--- src/rtl/post_spi_master.sv ---
// Byte-oriented SPI mode-0 master (CS/SCK/MOSI out, MISO in); CS is held low across bytes until a LAST byte completes.
// Optional: define POST_SPI_MISO_SYNC_EN for a 2-flop MISO synchronizer with capture moved to the SCK falling edge.
module post_spi_master #(
    parameter logic [15:0] CLK_DIV = 16'd4
) (
    input  logic       CLK,
    input  logic       RST,
    input  logic       START,
    input  logic [7:0] TX_DATA,
    input  logic       LAST,
    output logic       READY,
    output logic       BUSY,
    output logic [7:0] RX_DATA,
    output logic       RX_VALID,
    output logic       CS,
    output logic       SCK,
    output logic       MOSI,
    input  logic       MISO
);

`ifdef POST_SPI_MISO_SYNC_EN
    // Synchronizer latency needs at least 3 cycles of SCK high before capture.
    localparam logic [15:0] DIV = (CLK_DIV < 16'd3) ? 16'd3 : CLK_DIV;
    localparam bit SYNC_CAPTURE = 1'b1;
`else
    localparam logic [15:0] DIV = (CLK_DIV == 16'd0) ? 16'd1 : CLK_DIV;
    localparam bit SYNC_CAPTURE = 1'b0;
`endif

    typedef enum logic [2:0] {
        S_IDLE,
        S_SETUP,
        S_SCK_HI,
        S_SCK_LO,
        S_HOLD,
        S_TEARDOWN,
        S_GAP
    } state_t;

    state_t      r_state;
    logic [15:0] r_div_cnt;
    logic [2:0]  r_bit_cnt;
    logic [7:0]  r_tx;
    logic [7:0]  r_rx_shift;
    logic        r_last;
    logic        r_ready;
    logic        r_busy;
    logic [7:0]  r_rx_data;
    logic        r_rx_valid;
    logic        r_cs;
    logic        r_sck;
    logic        r_mosi;

    logic        w_div_done;
    logic        w_miso;
    logic [7:0]  w_rx_next;

`ifdef POST_SPI_MISO_SYNC_EN
    logic r_miso_s1;
    logic r_miso_s2;

    always_ff @(posedge CLK) begin
        if (RST) begin
            r_miso_s1 <= 1'b0;
            r_miso_s2 <= 1'b0;
        end else begin
            r_miso_s1 <= MISO;
            r_miso_s2 <= r_miso_s1;
        end
    end

    assign w_miso = r_miso_s2;
`else
    assign w_miso = MISO;
`endif

    assign w_div_done = (r_div_cnt == DIV - 16'd1);
    assign w_rx_next  = {r_rx_shift[6:0], w_miso};

    assign READY    = r_ready;
    assign BUSY     = r_busy;
    assign RX_DATA  = r_rx_data;
    assign RX_VALID = r_rx_valid;
    assign CS       = r_cs;
    assign SCK      = r_sck;
    assign MOSI     = r_mosi;

    always_ff @(posedge CLK) begin
        if (RST) begin
            r_state    <= S_IDLE;
            r_div_cnt  <= '0;
            r_bit_cnt  <= '0;
            r_tx       <= '0;
            r_rx_shift <= '0;
            r_last     <= 1'b0;
            r_ready    <= 1'b1;
            r_busy     <= 1'b0;
            r_rx_data  <= '0;
            r_rx_valid <= 1'b0;
            r_cs       <= 1'b1;
            r_sck      <= 1'b0;
            r_mosi     <= 1'b0;
        end else begin
            r_rx_valid <= 1'b0;
            if (r_state == S_IDLE || r_state == S_HOLD) begin
                r_div_cnt <= '0;
            end else begin
                r_div_cnt <= w_div_done ? '0 : r_div_cnt + 16'd1;
            end

            case (r_state)
                S_IDLE, S_HOLD: begin
                    if (START) begin
                        r_tx      <= TX_DATA;
                        r_last    <= LAST;
                        r_bit_cnt <= '0;
                        r_cs      <= 1'b0;
                        r_mosi    <= TX_DATA[7];
                        r_ready   <= 1'b0;
                        r_busy    <= 1'b1;
                        r_state   <= S_SETUP;
                    end
                end
                S_SETUP, S_SCK_LO: begin
                    if (w_div_done) begin
                        r_sck   <= 1'b1;
                        r_state <= S_SCK_HI;
                        if (!SYNC_CAPTURE) r_rx_shift <= w_rx_next;
                    end
                end
                S_SCK_HI: begin
                    if (w_div_done) begin
                        r_sck <= 1'b0;
                        if (SYNC_CAPTURE) r_rx_shift <= w_rx_next;
                        if (r_bit_cnt == 3'd7) begin
                            // The synchronized path captures its final bit on this same edge.
                            r_rx_data  <= SYNC_CAPTURE ? w_rx_next : r_rx_shift;
                            r_rx_valid <= 1'b1;
                            if (r_last) begin
                                r_state <= S_TEARDOWN;
                            end else begin
                                r_ready <= 1'b1;
                                r_busy  <= 1'b0;
                                r_state <= S_HOLD;
                            end
                        end else begin
                            r_bit_cnt <= r_bit_cnt + 3'd1;
                            r_tx      <= {r_tx[6:0], 1'b0};
                            r_mosi    <= r_tx[6];
                            r_state   <= S_SCK_LO;
                        end
                    end
                end
                S_TEARDOWN: begin
                    if (w_div_done) begin
                        r_cs    <= 1'b1;
                        r_mosi  <= 1'b0;
                        r_state <= S_GAP;
                    end
                end
                S_GAP: begin
                    if (w_div_done) begin
                        r_ready <= 1'b1;
                        r_busy  <= 1'b0;
                        r_state <= S_IDLE;
                    end
                end
                default: r_state <= S_IDLE;
            endcase
        end
    end

endmodule
--- config.mk ---
export PLATFORM = ihp-sg13g2
export DESIGN_NAME = post_spi_master
export DESIGN_NICKNAME = d
export VERILOG_FILES = /design/src/rtl/post_spi_master.sv
export SDC_FILE = /design/constraint.sdc
export NUM_CORES = 1
export LEC_CHECK = 0
export CORE_MARGIN = 30
export CORE_UTILIZATION = 50
export CTS_BUF_LIST = sg13g2_buf_4
export DETAILED_ROUTE_END_ITERATION = 8
export DONT_BUFFER_PORTS = 1
export HOLD_SLACK_MARGIN = 0.03
export PLACE_DENSITY = 0.68
export SLEW_MARGIN = 20
export SYNTH_ARGS = -nofsm -noshare
export SYNTH_HDL_FRONTEND = slang
export SYNTH_SLANG_ARGS = --single-unit
--- constraint.sdc ---
create_clock -name CLK -period 1.5 [get_ports CLK]
set_input_delay 0 -clock CLK [delete_from_list [all_inputs] [get_ports CLK]]
set_output_delay 0 -clock CLK [all_outputs]
set_load 0.1 [all_outputs]
--- ihp-sg13g2_excerpts/config.mk ---
# Some lines of ihp-sg13g2/config.mk
# The design's config.mk overrides what is set with ?=.
export DONT_USE_CELLS += \
sg13g2_lgcp_1 \
sg13g2_sighold \
sg13g2_slgcp_1 \
sg13g2_dfrbp_2
export IO_PLACER_V ?= Metal2
export IO_PLACER_H ?= Metal3
export CORE_MARGIN ?= 17.5
export PLACE_DENSITY ?= 0.65
export MIN_ROUTING_LAYER    ?= Metal2
export MAX_ROUTING_LAYER    ?= Metal5
--- ihp-sg13g2_excerpts/tech.lef ---
# Some lines of ihp-sg13g2/lef/sg13g2_tech.lef
LAYER Metal2
  TYPE ROUTING ;
  DIRECTION VERTICAL ;
  PITCH 0.48 ;
  WIDTH 0.20 ;
END Metal2
LAYER Metal3
  TYPE ROUTING ;
  DIRECTION HORIZONTAL ;
  PITCH 0.42 ;
  WIDTH 0.20 ;
END Metal3
LAYER Metal4
  TYPE ROUTING ;
  DIRECTION VERTICAL ;
  PITCH 0.48 ;
  WIDTH 0.20 ;
END Metal4
LAYER Metal5
  TYPE ROUTING ;
  DIRECTION HORIZONTAL ;
  PITCH 0.42 ;
  WIDTH 0.20 ;
END Metal5
# Some lines of ihp-sg13g2/lef/sg13g2_stdcell.lef
SITE CoreSite
  CLASS CORE ;
  SIZE 0.48 BY 3.78 ;
END CoreSite
--- ihp-sg13g2_excerpts/setRC.tcl ---
# Some lines of ihp-sg13g2/setRC.tcl
# Resistance in kohm and capacitance in pF, per um of wire. Final timing uses extracted values instead.
set_layer_rc -layer Metal2 -resistance 2.53519E-03 -capacitance 1.69121E-04
set_layer_rc -layer Metal3 -resistance 1.54329E-03 -capacitance 1.82832E-04
set_layer_rc -layer Metal4 -resistance 6.31424E-04 -capacitance 1.66454E-04
set_layer_rc -layer Metal5 -resistance 6.84051E-04 -capacitance 8.57431E-05
set_wire_rc -signal -resistance 2.07259E-03 -capacitance 1.73072E-04
set_wire_rc -clock -resistance 2.48603E-03 -capacitance 1.44812E-04
--- ihp-sg13g2_excerpts/cells.lib ---
/* Excerpt of the cell library that the flow read, with its values unchanged. Cells: for some kinds
   of gate, the type with the most instances after synthesis of the first run. It also covers part
   of the worst setup path after synthesis of the first run. Some of that path's arcs have their
   delay table, in full. The other tables are samples, cut to their first index points. Everything
   else is left out. */
/* ihp-sg13g2/lib/sg13g2_stdcell_typ_1p20V_25C.lib */
library (sg13g2_stdcell_typ_1p20V_25C) {
  delay_model : table_lookup;
  capacitive_load_unit (1,pf);
  leakage_power_unit : "1pW";
  time_unit : "1ns";
  voltage_unit : "1V";
  nom_temperature : 25;
  nom_voltage : 1.2;
  operating_conditions (sg13g2_stdcell_typ_1p20V_25C) {
    process : 1;
    temperature : 25;
    voltage : 1.2;
  }
  power_lut_template (POWER_7x7ds1) {
    variable_1 : input_transition_time;
    variable_2 : total_output_net_capacitance;
  }
  lu_table_template (TIMING_DELAY_7x7ds1) {
    variable_1 : input_net_transition;
    variable_2 : total_output_net_capacitance;
  }
  power_lut_template (passive_POWER_7x1ds1) {
    variable_1 : input_transition_time;
  }
  cell (sg13g2_a21oi_1) {
    area : 9.072;
    cell_leakage_power : 114.477;
    pin (Y) {
      direction : "output";
      function : "!((A1*A2)+B1)";
    }
    pin (A1) {
      direction : "input";
      capacitance : 0.00301392;
      rise_capacitance : 0.00298592;
      fall_capacitance : 0.00304192;
    }
    pin (A2) {
      direction : "input";
      capacitance : 0.00304949;
      rise_capacitance : 0.00309582;
      fall_capacitance : 0.00300316;
    }
    pin (B1) {
      direction : "input";
      capacitance : 0.00287829;
      rise_capacitance : 0.0029488;
      fall_capacitance : 0.00280779;
    }
  }
  cell (sg13g2_a21oi_2) {
    area : 14.5152;
    pin (Y) {
      direction : "output";
      function : "!((A1*A2)+B1)";
      timing () {
        related_pin : "A1";
        timing_sense : negative_unate;
        timing_type : combinational;
        cell_fall (TIMING_DELAY_7x7ds1) {
          index_1 ("0.0186, 0.0966, 0.174, 0.3294, 0.6408, 1.263, 2.5074");
          index_2 ("0.001, 0.0468, 0.078, 0.1296, 0.216, 0.36, 0.6");
          values ( \
            "0.0360945, 0.133629, 0.197825, 0.303535, 0.480483, 0.774502, 1.26474", \
            "0.0637239, 0.17566, 0.240317, 0.346135, 0.522742, 0.817585, 1.30751", \
            "0.0806653, 0.212489, 0.280869, 0.38807, 0.564745, 0.85905, 1.34941", \
            "0.103948, 0.270867, 0.350547, 0.467041, 0.647822, 0.942339, 1.43191", \
            "0.136403, 0.357858, 0.45845, 0.598073, 0.801582, 1.10925, 1.60085", \
            "0.179835, 0.48178, 0.614215, 0.795996, 1.04603, 1.40259, 1.93011", \
            "0.237309, 0.647697, 0.831107, 1.07427, 1.40553, 1.85557, 2.48591" \
          );
        }
      }
    }
    pin (A1) {
      direction : "input";
      capacitance : 0.00581304;
      rise_capacitance : 0.00575811;
      fall_capacitance : 0.00586796;
    }
    pin (A2) {
      direction : "input";
      capacitance : 0.00608028;
      rise_capacitance : 0.00617136;
      fall_capacitance : 0.0059892;
    }
    pin (B1) {
      direction : "input";
      capacitance : 0.00564011;
      rise_capacitance : 0.00578165;
      fall_capacitance : 0.00549856;
    }
  }
  cell (sg13g2_dfrbpq_1) {
    area : 48.9888;
    cell_leakage_power : 510.516;
    pin (Q) {
      direction : "output";
      function : "IQ";
      timing () {
        related_pin : "CLK";
        timing_sense : non_unate;
        timing_type : rising_edge;
        cell_fall (TIMING_DELAY_7x7ds1) {
          index_1 ("0.0186, 0.0966, 0.174, 0.3294, 0.6408, 1.263, 2.5074");
          index_2 ("0.001, 0.0234, 0.039, 0.0648, 0.108, 0.18, 0.3");
          values ( \
            "0.154285, 0.209118, 0.243731, 0.300859, 0.396453, 0.555453, 0.820278", \
            "0.191894, 0.246853, 0.281603, 0.338701, 0.434144, 0.593605, 0.857955", \
            "0.217177, 0.272107, 0.306819, 0.363899, 0.459339, 0.618299, 0.883161", \
            "0.253708, 0.308658, 0.343414, 0.400468, 0.495945, 0.654813, 0.919667", \
            "0.304544, 0.359502, 0.394272, 0.451322, 0.546755, 0.705678, 0.97054", \
            "0.373717, 0.428682, 0.463415, 0.520528, 0.615938, 0.774976, 1.03977", \
            "0.460282, 0.51517, 0.549932, 0.607023, 0.702482, 0.861511, 1.12629" \
          );
        }
      }
    }
    pin (CLK) {
      direction : "input";
      capacitance : 0.00276968;
      rise_capacitance : 0.00296935;
      fall_capacitance : 0.00253673;
      internal_power () {
        rise_power (passive_POWER_7x1ds1) {
          index_1 ("0.0186, 0.0966");
          values ( \
            "0.0110468, 0.0106605" \
          );
        }
      }
    }
    pin (D) {
      direction : "input";
      capacitance : 0.00141962;
      rise_capacitance : 0.00140953;
      fall_capacitance : 0.00142972;
    }
    pin (RESET_B) {
      direction : "input";
      capacitance : 0.00508666;
      rise_capacitance : 0.00509659;
      fall_capacitance : 0.00507838;
    }
    ff (IQ,IQN) {
      clear : "RESET_B'";
      clocked_on : "CLK";
      next_state : "D";
    }
  }
  cell (sg13g2_nand2b_1) {
    area : 9.072;
    cell_leakage_power : 128.618;
    pin (Y) {
      direction : "output";
      function : "!(!A_N*B)";
      internal_power () {
        related_pin : "B";
        rise_power (POWER_7x7ds1) {
          index_1 ("0.0186, 0.0966, 0.174");
          index_2 ("0.001, 0.0234");
          values ( \
            "0.00203708, 0.00218975", \
            "0.00189283, 0.00205823", \
            "0.00202284, 0.00199807" \
          );
        }
      }
    }
    pin (A_N) {
      direction : "input";
      capacitance : 0.00224218;
      rise_capacitance : 0.0022721;
      fall_capacitance : 0.00221226;
    }
    pin (B) {
      direction : "input";
      capacitance : 0.00302537;
      rise_capacitance : 0.00314371;
      fall_capacitance : 0.00290704;
    }
  }
  cell (sg13g2_nor2_1) {
    area : 7.2576;
    cell_leakage_power : 82.9235;
    pin (Y) {
      direction : "output";
      function : "!(A+B)";
    }
    pin (A) {
      direction : "input";
      capacitance : 0.00304068;
      rise_capacitance : 0.00301218;
      fall_capacitance : 0.00306918;
    }
    pin (B) {
      direction : "input";
      capacitance : 0.00291906;
      rise_capacitance : 0.00299277;
      fall_capacitance : 0.00284534;
    }
  }
  cell (sg13g2_o21ai_1) {
    area : 9.072;
    cell_leakage_power : 126.64;
    pin (Y) {
      direction : "output";
      function : "!((A1+A2)*B1)";
    }
    pin (A1) {
      direction : "input";
      capacitance : 0.00337155;
      rise_capacitance : 0.00346418;
      fall_capacitance : 0.00327892;
    }
    pin (A2) {
      direction : "input";
      capacitance : 0.0033406;
      rise_capacitance : 0.00352754;
      fall_capacitance : 0.00315366;
    }
    pin (B1) {
      direction : "input";
      capacitance : 0.00320963;
      rise_capacitance : 0.00329962;
      fall_capacitance : 0.00311964;
    }
  }
}
# Word level (Yosys, flattened, before mapping)
# Index checks and enable logic that the tools add are counted.
[classes]
n_addsub = 2
n_eq_ne = 16
mux = 35
n_bitwise = 2
reduce_logical = 20
[ops]
columns = ["cell", "count"]
rows = [
  ["3-bit 2-to-1 mux", 9],
  ["7-bit 2-to-1 mux", 3],
  ["16-bit by 1-bit adder with 16-bit output, second input constant", 1],
  ["16-bit by 2-bit equality test with 1-bit output, second input constant", 1],
  ["2-bit inequality test, second input constant", 8],
  ["1-bit 2-to-1 mux", 15],
  ["3-bit one-hot mux with 5 select lines", 1],
  ["7-bit one-hot mux with 2 select lines", 1],
  ["3-bit equality test, second input constant", 4],
  ["5-bit AND reduction", 2],
  ["1-bit one-hot mux with 3 select lines", 3],
  ["3-bit AND reduction", 3],
  ["3-bit by 2-bit equality test with 1-bit output, second input constant", 2],
  ["3-bit one-hot mux with 2 select lines", 1],
  ["6-bit AND reduction", 1],
  ["2-bit nonzero test", 3],
  ["3-bit nonzero test", 2],
  ["3-bit OR reduction", 2],
  ["1-bit one-hot mux with 2 select lines", 2],
  ["2-bit AND reduction", 2],
  ["4-bit AND reduction", 1],
  ["2-bit OR reduction", 2],
  ["3-bit by 1-bit adder with 3-bit output, second input constant", 1],
  ["3-bit by 1-bit equality test with 1-bit output, second input constant", 1],
  ["3 further kinds", 4],
]
[totals]
register_bits = 52
in_bits = 13

# Logic depth before layout (Yosys ltp)
# Gate-level depths: netlist of the first run.
[logic_depth]
word_depth = 4
ltp_mapped = 8
depth_no_buf = 5

# Worst setup path before layout of the first run
# Ideal clock, no wire load.
[synth_path]
kind = "flip-flop to flip-flop"
startpoint = "register r_div_cnt[5]"
endpoint = "register r_rx_data[5] (netlist: RX_DATA[5])"
setup_ps = 130
t_arrival_ps = 1196
t_required_ps = 1370
path_slack_ps = 174
stages_incl_launch_ff = 8
n_path_buf = 2
cell_sequence = "dfrbpq_1 or4_1 or4_1 buf_4 nor4_2 buf_8 nand2b_1 a21oi_2"
[synth_via]
elab_chain_len = 2
[synth_lines]
columns = ["element", "line_no", "rtl"]
rows = [
  ["start, declared", "41", "logic [15:0] r_div_cnt;"],
  ["start signal, assigned", "108", "r_div_cnt <= w_div_done ? '0 : r_div_cnt + 16'd1;"],
  ["16-bit by 2-bit equality test with 1-bit output", "77", "assign w_div_done = (r_div_cnt == DIV - 16'd1);"],
  ["3-bit AND reduction (no line)", "-", ""],
  ["end signal, assigned", "137", "r_rx_data <= SYNC_CAPTURE ? w_rx_next : r_rx_shift;"],
  ["end, declared", "48", "logic [7:0] r_rx_data;"],
]
# No other way between the ends.
# A chain may end at the register's enable or synchronous reset.

# Final worst setup path of the first run
[layout_path]
startpoint = "register r_div_cnt[5]"
endpoint = "register r_tx[6]"
[layout_via]
elab_chain_len = 3
[layout_lines]
columns = ["element", "line_no", "rtl"]
rows = [
  ["16-bit by 2-bit equality test with 1-bit output", "77", ""],
  ["2-bit inequality test (no line)", "-", ""],
  ["4-bit AND reduction (no line)", "-", ""],
  ["end signal, assigned", "148", "r_tx <= {r_tx[6:0], 1'b0};"],
  ["end, declared", "43", "logic [7:0] r_tx;"],
]
# No other way between the ends.

# The excerpt's cells in the synthesized netlist of the first run
[synth_cell_usage]
columns = ["cell", "count", "total_area_um2"]
rows = [
  ["dfrbpq_1", 52, 2547.4],
  ["nand2b_1", 25, 226.8],
  ["a21oi_1", 23, 208.7],
  ["nor2_1", 22, 159.7],
  ["o21ai_1", 13, 117.9],
  ["a21oi_2", 8, 116.1],
  ["other types (28)", 128, 1371.6],
  ["all cells", 271, 4748.2],
]

# Slew, load and delay along the worst setup path after synthesis of the first run
# Ideal clock, no wire load.
[synth_launch]
kind = "flip-flop to flip-flop"
launch_clock_arrival_ns = 0.0000
[synth_arcs]
columns = ["cell", "pins", "edge_in_out", "input_transition_ns", "load_pF", "arc_delay_ns", "out_arrival_ns"]
rows = [
  ["dfrbpq_1", "CLK->Q", "rise->fall", 0.0000, 0.0166, 0.1836, 0.1836],
  ["or4_1", "B->X", "fall->fall", 0.0594, 0.0024, 0.2007, 0.3843],
  ["or4_1", "C->X", "fall->fall", 0.0403, 0.0036, 0.1832, 0.5675],
  ["buf_4", "A->X", "fall->fall", 0.0438, 0.0243, 0.0908, 0.6583],
  ["nor4_2", "B->Y", "fall->rise", 0.0341, 0.0223, 0.2396, 0.8979],
  ["buf_8", "A->X", "rise->rise", 0.2484, 0.0522, 0.1568, 1.0547],
  ["nand2b_1", "A_N->Y", "rise->rise", 0.0484, 0.0058, 0.0788, 1.1334],
  ["a21oi_2", "A1->Y", "rise->fall", 0.0893, 0.0014, 0.0622, 1.1956],
]
[synth_capture]
t_arrival_ns = 1.1956
t_required_ns = 1.3695
path_slack_ns = 0.1739

==> run_results.csv, run 1 <==
group,metric,value,unit
cts,cts_sinks,52,
final_layout,fin_area,5617,sq um
final_layout,nFillCells,485,
logic_synthesis,synth_ff_type,"dfrbpq_1",
final_layout,drive_gt1_frac,0.09730,
final_layout,fin_nets,381,
cts,cts_max_level,3,
final_layout,syn_to_final_growth,18.30,%
route,ant_nets,0,
final_layout,n_antenna_cell,0,
placement,placed_area,5171,sq um
global_routing,antenna_found_initial,0,
global_routing,grt_overflow,0,
setup_path,criticalPathCategory,"reg -> reg",
min_path,hp-start,"START",
route,routed_wl,7777,um
route,drc,0,
die,initial_core_util,0.5182,
setup_path,path_max_fanout,8,
route,metal2Wirelength,4307,um
sta,rsz0062_at_grt,"false",
flow_run,maxCapViolCount,0,
sta,clock.fmax,707.2,MHz
placement,numPortBuffers,0,
die,die_y,157.5,um
die,rows,25,
cts,clockBufferDepth,2,
route,wl_metal3,3369,um
route,num_vias,2036,
setup_path,r2r-start,"r_div_cnt[5]$_SDFF_PP0_",
die,chipWidth,157.5,um
cts,cts_buffers,9,
cts,clkTransAtPathRegs,50,ps
placement,gp_congestion,0.4635,
final_layout,multi_input_area,1990,sq um
route,first_iter_violations,90,
final_layout,seqCellArea,2547,sq um
min_path,hold_class,"in -> reg",
die,die_area,24790,sq um
logic_synthesis,synth_cells,271,
setup_path,crit_path_start_kind,"flip-flop",
die,io_pins,27,
status,run_status,"completed",
setup_path,endpoint_kind,"flip-flop",
power,p_per_area,457.8,nW/um^2
cts,ctsRootBufferMaster,"buf_4",
route,wl_per_cell,21.02,um
setup_path,critPathLaunch,"r_div_cnt[5]$_SDFF_PP0_",
power,p_total,2.572,mW
logic_synthesis,synth-warning-count,1,
setup_path,cp.arrival,1520,ps
sta,setup_viol,0,
global_routing,grt_pass1_vias,2092,
route,via_per_inst,5.503,
sta,hold_violations,0,
sta,tightest_slew,433.8,ps
logic_synthesis,ys_seq_area_frac,0.5365,
power,irDropWorstVdd,0.003532,V
logic_synthesis,yosysUniqueCellTypes,34,
placement,place_hpwl,5526,um
sta,fin_crit,1414,ps
logic_synthesis,syn_avg_cell_area,17.52,sq um
sta,drv_fanout,0,
power,power_leakage,243.9,nW
global_routing,track_usage,0.04346,
global_routing,grt_pass1_wl,12110,um
sta,fin_crit_sh,0.9427,
die,taps,0,
sta,tns,0,ps
setup_path,critPathRequiredTime,1600,ps
sta,fin_skew,5.266,ps
logic_synthesis,synth-seq-cells,52,
route,metal4WireLength,99,um
global_routing,grt_max_degree,38,
route,drtPass1Iterations,4,
cts,clk_latency,240,ps
logic_synthesis,syn_area,4748,sq um
die,core,9163,sq um
sta,finalMaxSlewViolations,0,
cts,tritoncts,"built",
sta,slew_headroom,0.8270,
cell families (layout without fill, tap and decap cells):
family / Yosys count / in the layout / synth area share
compound gates: 57 / 57 / 0.1318
xor+xnor: 15 / 15 / 0.04585
buf+inv: 23 / 71 / 0.04280
flops: 52 / 52 / 0.5365
other cells: 1 / 52 / 0.001528
simple gates: 123 / 123 / 0.2415
registers in the layout, indices dropped and copies added (netlist names):
signal      flops
BUSY            1
CS              1
MOSI            1
READY           1
RX_DATA         8
RX_VALID        1
SCK             1
r_bit_cnt       3
r_div_cnt      16
r_last          1
r_rx_shift      8
r_state         3
r_tx            7
metal layers:
metal   vias to the layer above  track usage  share of wire
Metal1                     1119            -              -
Metal2                      891       0.1101           0.55
Metal3                       26      0.06836           0.43
Metal4                        0            0          0.013
Metal5                        -            0              0
per-stage QoR:
step                worst slack [ps]    util  hold WS, ps  std cells
floorplan                      173.9       -        105.8        322
global placement               126.1  0.5644        77.02        333
detailed placement             96.65  0.5644        83.28        333
CTS                            45.41  0.6042        69.20        359
global route                   13.61  0.6131        84.97        370
finish                         85.89  0.6131        75.51        370
worst paths after layout:
| path | to | slack [ps] | cells past startpoint |
|---|---|---|---|
| worst max-delay path | r_tx[6]$_SDFFE_PP0P_ | 90 | 5 |
| worst min-delay path | r_state[2]$_SDFFE_PP0P_ | 80 | 4 |
| worst min register to register | RX_DATA[7]$_SDFFE_PP0P_ | 310 | 2 |
| worst max register to register | r_tx[6]$_SDFFE_PP0P_ | 90 | 5 |
Yosys cell counts, types with 2 or more instances:
cell | n | share of area
a21oi_1 | 23 | 0.044
a21oi_2 | 8 | 0.024
a221oi_1 | 11 | 0.034
and2_1 | 3 | 0.0057
and3_1 | 2 | 0.0053
buf_1 | 10 | 0.015
buf_2 | 4 | 0.0076
buf_8 | 2 | 0.0099
dfrbpq_1 | 52 | 0.54
inv_1 | 6 | 0.0069
nand2_1 | 19 | 0.029
nand2_2 | 10 | 0.023
nand2b_1 | 25 | 0.048
nand3_1 | 9 | 0.017
nand3b_1 | 2 | 0.0053
nand4_1 | 6 | 0.014
nor2_1 | 22 | 0.034
nor2b_1 | 4 | 0.0076
nor3_1 | 7 | 0.013
nor4_1 | 4 | 0.0092
nor4_2 | 2 | 0.0092
o21ai_1 | 13 | 0.025
or4_1 | 3 | 0.0092
xnor2_1 | 4 | 0.012
xor2_1 | 11 | 0.034
layout by cell type, fill, tap and decap left out, types with 2 or more instances in the layout:
| cell type | n |
|---|---|
| buf_2 | 3 |
| dfrbpq_1 | 52 |
| dlygate4sd3_1 | 13 |
| xnor2_1 | 4 |
| a21oi_2 | 8 |
| and2_1 | 3 |
| nor3_1 | 7 |
| a221oi_1 | 11 |
| inv_1 | 10 |
| o21ai_1 | 13 |
| nand2b_1 | 25 |
| buf_1 | 35 |
| and3_1 | 2 |
| nand3_1 | 9 |
| buf_4 | 9 |
| nor2_1 | 22 |
| xor2_1 | 11 |
| nand4_1 | 6 |
| tiehi | 52 |
| nor2b_1 | 4 |
| nand2_2 | 10 |
| or4_1 | 3 |
| nor4_1 | 4 |
| nor4_2 | 2 |
| a21oi_1 | 23 |
| nand2_1 | 19 |
| nand3b_1 | 2 |
area by class of cell:
| cell class | instances | area share |
|---|---|---|
| inverters | 6 | 0.005814 |
| clock inverters | 4 | 0.003876 |
| flip-flops and latches | 52 | 0.4535 |
| repair buffers | 52 | 0.09205 |
| clock buffers | 9 | 0.02326 |
| tie cells | 52 | 0.06718 |
| multi-input cells | 195 | 0.3543 |
power breakdown:
part | internal [mW] | switching (mW) | total [mW]
clock | 0.229 | 0.297 | 0.526
combinational | 0.0483 | 0.0903 | 0.139
sequential | 1.90 | 0.0115 | 1.91
worst max-delay path, cell delays in order, from the launching register on:
cell      delay (ps)
dfrbpq_1         220
or4_1            210
or4_1            280
or4_1            340
nand2_2          130
a221oi_1         110
repair_timing:
action,4_1_cts,5_1_grt
resized for setup,0,0
setup endpoints to repair,0,3
setup buffers,0,3
hold endpoints to repair,36,0
hold buffers,13,0
Note: power is estimated with default switching activity, not from simulation.
==> run 2: changes to the inputs <==
- CELL_PAD_IN_SITES_DETAIL_PLACEMENT: default -> 1
- CELL_PAD_IN_SITES_GLOBAL_PLACEMENT: default -> 2
- CORE_UTILIZATION: 50 -> 43
- PLACE_DENSITY: 0.68 -> default
- PLACE_DENSITY_LB_ADDON: default -> 0.1
==> run 2 against run 1 <==
Effect of this change: cell count fell by 0.27%; first-iteration DRC count down 37%; sequential power is essentially flat; worst hold slack gained 4.7 ps; design area shrank 0.65%; global-route usage about the same; critical endpoint is now r_tx[5]$_SDFFE_PP0P_.
==> run_results.csv, run 2 (synthesis results as in run 1) <==
group,metric,value,unit
route,metal4WireLength,38,um
global_routing,grt_overflow,0,
setup_path,path_max_fanout,8,
final_layout,fin_nets,380,
power,p_total,2.568,mW
sta,finalMaxSlewViolations,0,
status,run_status,"completed",
route,wl_per_cell,23.21,um
placement,place_hpwl,6179,um
setup_path,rr_endpoint,"r_tx[5]$_SDFFE_PP0P_",
final_layout,drive_gt1_frac,0.08943,
cts,clk_latency,230,ps
route,metal2Wirelength,4761,um
final_layout,multi_input_area,1990,sq um
cts,clkTransAtPathRegs,50,ps
setup_path,endpoint_kind,"flip-flop",
die,chipWidth,165.1,um
placement,numPortBuffers,0,
cts,tritoncts,"built",
setup_path,critPathLaunch,"r_div_cnt[4]$_SDFF_PP0_",
power,power_leakage,305.6,nW
die,die_y,165.1,um
sta,fin_crit_sh,0.9301,
die,core,10680,sq um
route,via_per_inst,5.436,
setup_path,rrSetupSlack,100,ps
die,io_pins,27,
sta,rsz0062_at_grt,"false",
route,drtPass1Iterations,4,
placement,gp_congestion,0.4806,
sta,slew_headroom,0.8237,
sta,clock.fmax,716.8,MHz
global_routing,antenna_found_initial,0,
setup_path,criticalPathCategory,"reg -> reg",
final_layout,largest_register_ffs,16,
min_path,whs_endpoint,"r_state[2]$_SDFFE_PP0P_",
flow_run,maxCapViolCount,0,
die,die_area,27250,sq um
setup_path,worstRegToRegCells,5,
sta,fin_skew,3.062,ps
placement,pre_cts_ws,118.2,ps
min_path,min_path_cells,4,
sta,hold_violations,0,
min_path,hold_class,"in -> reg",
global_routing,grt_pass1_vias,2187,
setup_path,crit_path_start_kind,"flip-flop",
route,top_layer,"Metal4",
setup_path,worst-path-buf-inv,0,
setup_path,critPathMostFrequentCell,"or4_1",
sta,tightest_slew,442.1,ps
cts,ctsRootBufferMaster,"buf_4",
final_layout,largest-register,"r_div_cnt",
final_layout,fin_util,0.5226,
final_layout,fin_area,5581,sq um
sta,fin_crit,1395,ps
setup_path,path_cells,"or4_1 -> or4_1 -> or4_1 -> nand2_2 -> a221oi_1",
global_routing,grt_pass1_wl,13360,um
final_layout,n_antenna_cell,0,
setup_path,cpLargestDelayFamily,"simple AND/OR/NAND/NOR gates",
cts,clockBufferDepth,2,
setup_path,r2r-start,"r_div_cnt[4]$_SDFF_PP0_",
setup_path,critPathRequiredTime,1600,ps
route,wl_metal3,3766,um
die,taps,0,
placement,placed_area,5175,sq um
route,num_vias,2006,
route,first_iter_violations,57,
final_layout,final_cell_mix,"dfrbpq_1 (52), tiehi (52), buf_1 (38)",
global_routing,grt_max_degree,39,
final_layout,nFillCells,736,
power,irDropWorstVdd,0.004253,V
die,initial_core_util,0.4446,
cts,cts_buffers,9,
setup_path,critPathSlowestCell,"or4_1",
final_layout,syn_to_final_growth,17.54,%
min_path,hp-start,"START",
sta,drv_fanout,0,
final_layout,seqCellArea,2547,sq um
die,rows,27,
sta,tns,0,ps
route,ant_nets,0,
cts,cts_max_level,3,
global_routing,track_usage,0.04341,
sta,setup_ws,104.8,ps
sta,setup_viol,0,
route,routed_wl,8566,um
route,drc,0,
setup_path,cp.arrival,1490,ps
power,p_per_area,460.1,nW/um^2
cts,cts_resized,0,
setup_path,slowest_delay,350,ps
cts,cts_sinks,52,
run 2: worst register-to-register path, delay by kind of cell (launching register included):
kind            cells  stage delay, ps
simple gates        4             970
compound gates      1             110
flops               1             190
run 2: what timing repair did:
item	in CTS	in global routing
hold endpoints to repair	37	0
hold buffers	12	0
setup buffers	0	0
endpoints found under the setup margin	0	0
run 2: metrics by stage:
step                      hold slack (ps)  instances
after floorplan                     105.8        322
after global placement              81.58        336
after detailed placement            86.15        336
after CTS                           63.38        361
after global routing                91.77        369
final                               80.22        369
run 2: report_power, final:
| part | switching (mW) | internal (mW) | total [mW] |
|---|---|---|---|
| logic | 0.0926 | 0.0465 | 0.139 |
| clock network | 0.293 | 0.229 | 0.522 |
| registers | 0.0108 | 1.90 | 1.91 |
run 2: metal layers:
layer | GRT usage | vias to the layer above
Metal1 | - | 1114
Metal2 | 0.1130 | 883
Metal3 | 0.06600 | 9
Metal4 | 0 | 0
Metal5 | 0 | -
run 2: cell type report:
| cell class | count | area share |
|---|---|---|
| sequential | 52 | 0.4564 |
| clock buffer | 9 | 0.02341 |
| inverter | 6 | 0.005852 |
| tie | 52 | 0.06762 |
| clock inverter | 4 | 0.003901 |
| multi-input combinational | 195 | 0.3566 |
| timing repair buffer | 51 | 0.08615 |
run 2: worst max-delay path by stage:
stage	endpoint	slack, ps	cells past startpoint
after global routing	RX_DATA[3]$_SDFFE_PP0P_	10	6
after global placement	RX_DATA[7]$_SDFFE_PP0P_	150	6
after detailed placement	RX_DATA[5]$_SDFFE_PP0P_	120	6
final	r_tx[5]$_SDFFE_PP0P_	100	5
after CTS	RX_DATA[5]$_SDFFE_PP0P_	70	6
after floorplan	RX_DATA[5]$_SDFFE_PP0P_	170	7
==> run 3: changes to the inputs <==
- ABC_AREA: default -> 1
- CORE_UTILIZATION: 43 -> 40
==> run 3 against run 2 <==
Effect of this change: clock power up 3%; die area down 0.33%; first-iteration DRC count up 30%; combinational power rose to 5.1 times the previous value; critical endpoint is now r_div_cnt[15]$_SDFF_PP0_; largest cell class unchanged.
==> run_results.csv, run 3 <==
group,metric,value,unit
sta,fin_crit_sh,0.9075,
sta,tns,0,ps
logic_synthesis,yosys.cell_count.top_type,"dfrbpq_1",
placement,placed_area,4962,sq um
cts,clkTransAtPathRegs,50,ps
route,first_iter_violations,74,
logic_synthesis,synth_comb_area_leader,"simple AND/OR/NAND/NOR gates",
placement,place_hpwl,6226,um
sta,finalMaxSlewViolations,0,
route,metal4WireLength,11,um
cts,cts_max_level,3,
sta,drv_fanout,0,
sta,holdWs,45.59,ps
die,chipWidth,164.8,um
setup_path,critPathMostFrequentCell,"nor3_2",
die,io_pins,27,
logic_synthesis,synthSimpleGateAreaFrac,0.1998,
cts,clockBufferDepth,2,
logic_synthesis,synth_xor_area_frac,0,
final_layout,fin_area,5434,sq um
setup_path,crit_path_start_kind,"flip-flop",
power,irDropWorstVdd,0.004095,V
cts,tritoncts,"built",
logic_synthesis,synth_cells,274,
die,core,10630,sq um
logic_synthesis,synth_compound_area_frac,0.1556,
setup_path,path_max_fanout,4,
setup_path,critPathRequiredTime,1610,ps
final_layout,n_antenna_cell,0,
placement,numPortBuffers,0,
cts,clk_latency,230,ps
logic_synthesis,synth_commonest_cells,"dfrbpq_1 (52), a21oi_1 (42), inv_1 (37), o21ai_1 (29), nor2_1 (25)",
logic_synthesis,synthMuxAreaShare,0,
final_layout,nFillCells,752,
route,drc,0,
global_routing,grt_pass1_vias,2196,
power,power_leakage,309.7,nW
sta,setup_viol,0,
power,p_total,3.413,mW
final_layout,fin_nets,397,
logic_synthesis,synth-seq-cells,52,
final_layout,largest_register_ffs,16,
flow_run,maxCapViolCount,0,
logic_synthesis,netlist_top_cells_area,"dfrbpq_1 (58%), a21oi_1 (8.7%), o21ai_1 (6.0%)",
logic_synthesis,syn_avg_cell_area,16.04,sq um
die,die_y,164.8,um
die,taps,0,
setup_path,criticalPathCategory,"reg -> reg",
global_routing,grt_overflow,0,
route,drtPass1Iterations,4,
global_routing,track_usage,0.04306,
logic_synthesis,yosys.area.top_type,"dfrbpq_1",
logic_synthesis,synth-warning-count,1,
logic_synthesis,synth_ff_type,"dfrbpq_1",
final_layout,drive_gt1_frac,0.08808,
final_layout,fin_util,0.5112,
logic_synthesis,ys_seq_area_frac,0.5797,
final_layout,syn_to_final_growth,23.66,%
die,rows,27,
sta,slew_headroom,0.8248,
sta,fin_crit,1361,ps
die,die_area,27160,sq um
sta,clock.fmax,734.6,MHz
setup_path,endpoint_kind,"flip-flop",
logic_synthesis,yosysUniqueCellTypes,24,
setup_path,critPathSlowestCell,"dfrbpq_2",
route,ant_nets,0,
global_routing,antenna_found_initial,0,
sta,hold_violations,0,
setup_path,slowest_delay,200,ps
global_routing,grt_pass1_wl,13280,um
route,wl_per_cell,21.59,um
route,via_per_inst,5.163,
final_layout,final_cell_mix,"tiehi (52), dfrbpq_1 (49), a21oi_1 (42)",
final_layout,largest-register,"r_div_cnt",
cts,cts_buffers,9,
route,num_vias,1993,
route,routed_wl,8333,um
cts,cts_sinks,52,
route,metal2Wirelength,4772,um
setup_path,cp.arrival,1470,ps
logic_synthesis,syn_area,4394,sq um
status,run_status,"completed",
sta,tightest_slew,439.3,ps
setup_path,path_cells,"nand2_2 -> nor3_2 -> nand4_1 -> nor3_2 -> nand4_1 -> nor3_2 -> nand2_2 -> nand2b_2 -> nor2b_2",
power,p_per_area,628.0,nW/um^2
final_layout,multi_input_area,1584,sq um
final_layout,final_common_cell,"tiehi",
final_layout,seqCellArea,2553,sq um
route,wl_metal3,3549,um
sta,rsz0062_at_grt,"true",
die,initial_core_util,0.4134,
placement,gp_congestion,0.4852,
sta,fin_skew,5.989,ps
route,top_layer,"Metal4",
global_routing,grt_max_degree,10,
logic_synthesis,synth_top_cell_area_share,0.5797,
cts,ctsRootBufferMaster,"buf_4",
min_path,hold_class,"in -> reg",
==> run 3: per-stage QoR <==
| step | setup slack, ps | instances |
|---|---|---|
| after floorplan | 192.4 | 325 |
| after global placement | 114.3 | 350 |
| after detailed placement | 61.76 | 350 |
| after CTS | 28.14 | 374 |
| after global routing | -17.47 | 386 |
| final | 138.8 | 386 |
==> run 3: area by class of cell <==
class	instances	area share
Clock buffer	9	0.02404
Multi-Input combinational cell	174	0.2915
Clock inverter	4	0.004007
Tie cell	52	0.06945
Inverter	37	0.03773
Timing Repair Buffer	58	0.1035
Sequential cell	52	0.4698
==> run 3: timing repair <==
action | in CTS | in global routing
endpoints found under the hold margin | 23 | 0
hold buffers | 11 | 0
setup buffers | 0 | 11
setup endpoints to repair | 0 | 35
gates resized for setup | 0 | 12
==> run 3: cells by family (layout without fill, tap and decap cells) <==
logic type	count (synthesis)	after routing
simple gates	100	100
buf+inv	47	108
compound gates	74	74
flops	52	52
other cells	1	52
==> run 3: path summary, 6_finish.rpt <==
path	to	start	depth (start not counted)	slack (ps)
min	MOSI$_SDFFE_PP0P_	TX_DATA[7]	4	50
max reg2reg	r_div_cnt[15]$_SDFF_PP0_	r_div_cnt[0]$_SDFF_PP0_	9	140
max	r_div_cnt[15]$_SDFF_PP0_	r_div_cnt[0]$_SDFF_PP0_	9	140
min reg2reg	RX_DATA[7]$_SDFFE_PP0P_	r_rx_shift[7]$_SDFFE_PP0P_	2	290
==> run 3: report_power, final <==
part           internal (mW)  switching, mW  total (mW)
sequential              2.09         0.0712        2.16
combinational          0.231          0.484       0.714
clock                  0.230          0.307       0.537
==> run 3: critical path, delay by kind of cell, from the launching register on <==
family | cells | cell delay (ps)
and+or+nand+nor | 9 | 1030
DFF | 1 | 200
==> run 3: metal layers <==
layer	vias up	track usage
Metal2	870	0.1084
Metal5	-	0
Metal3	6	0.06823
Metal1	1117	-
Metal4	0	0
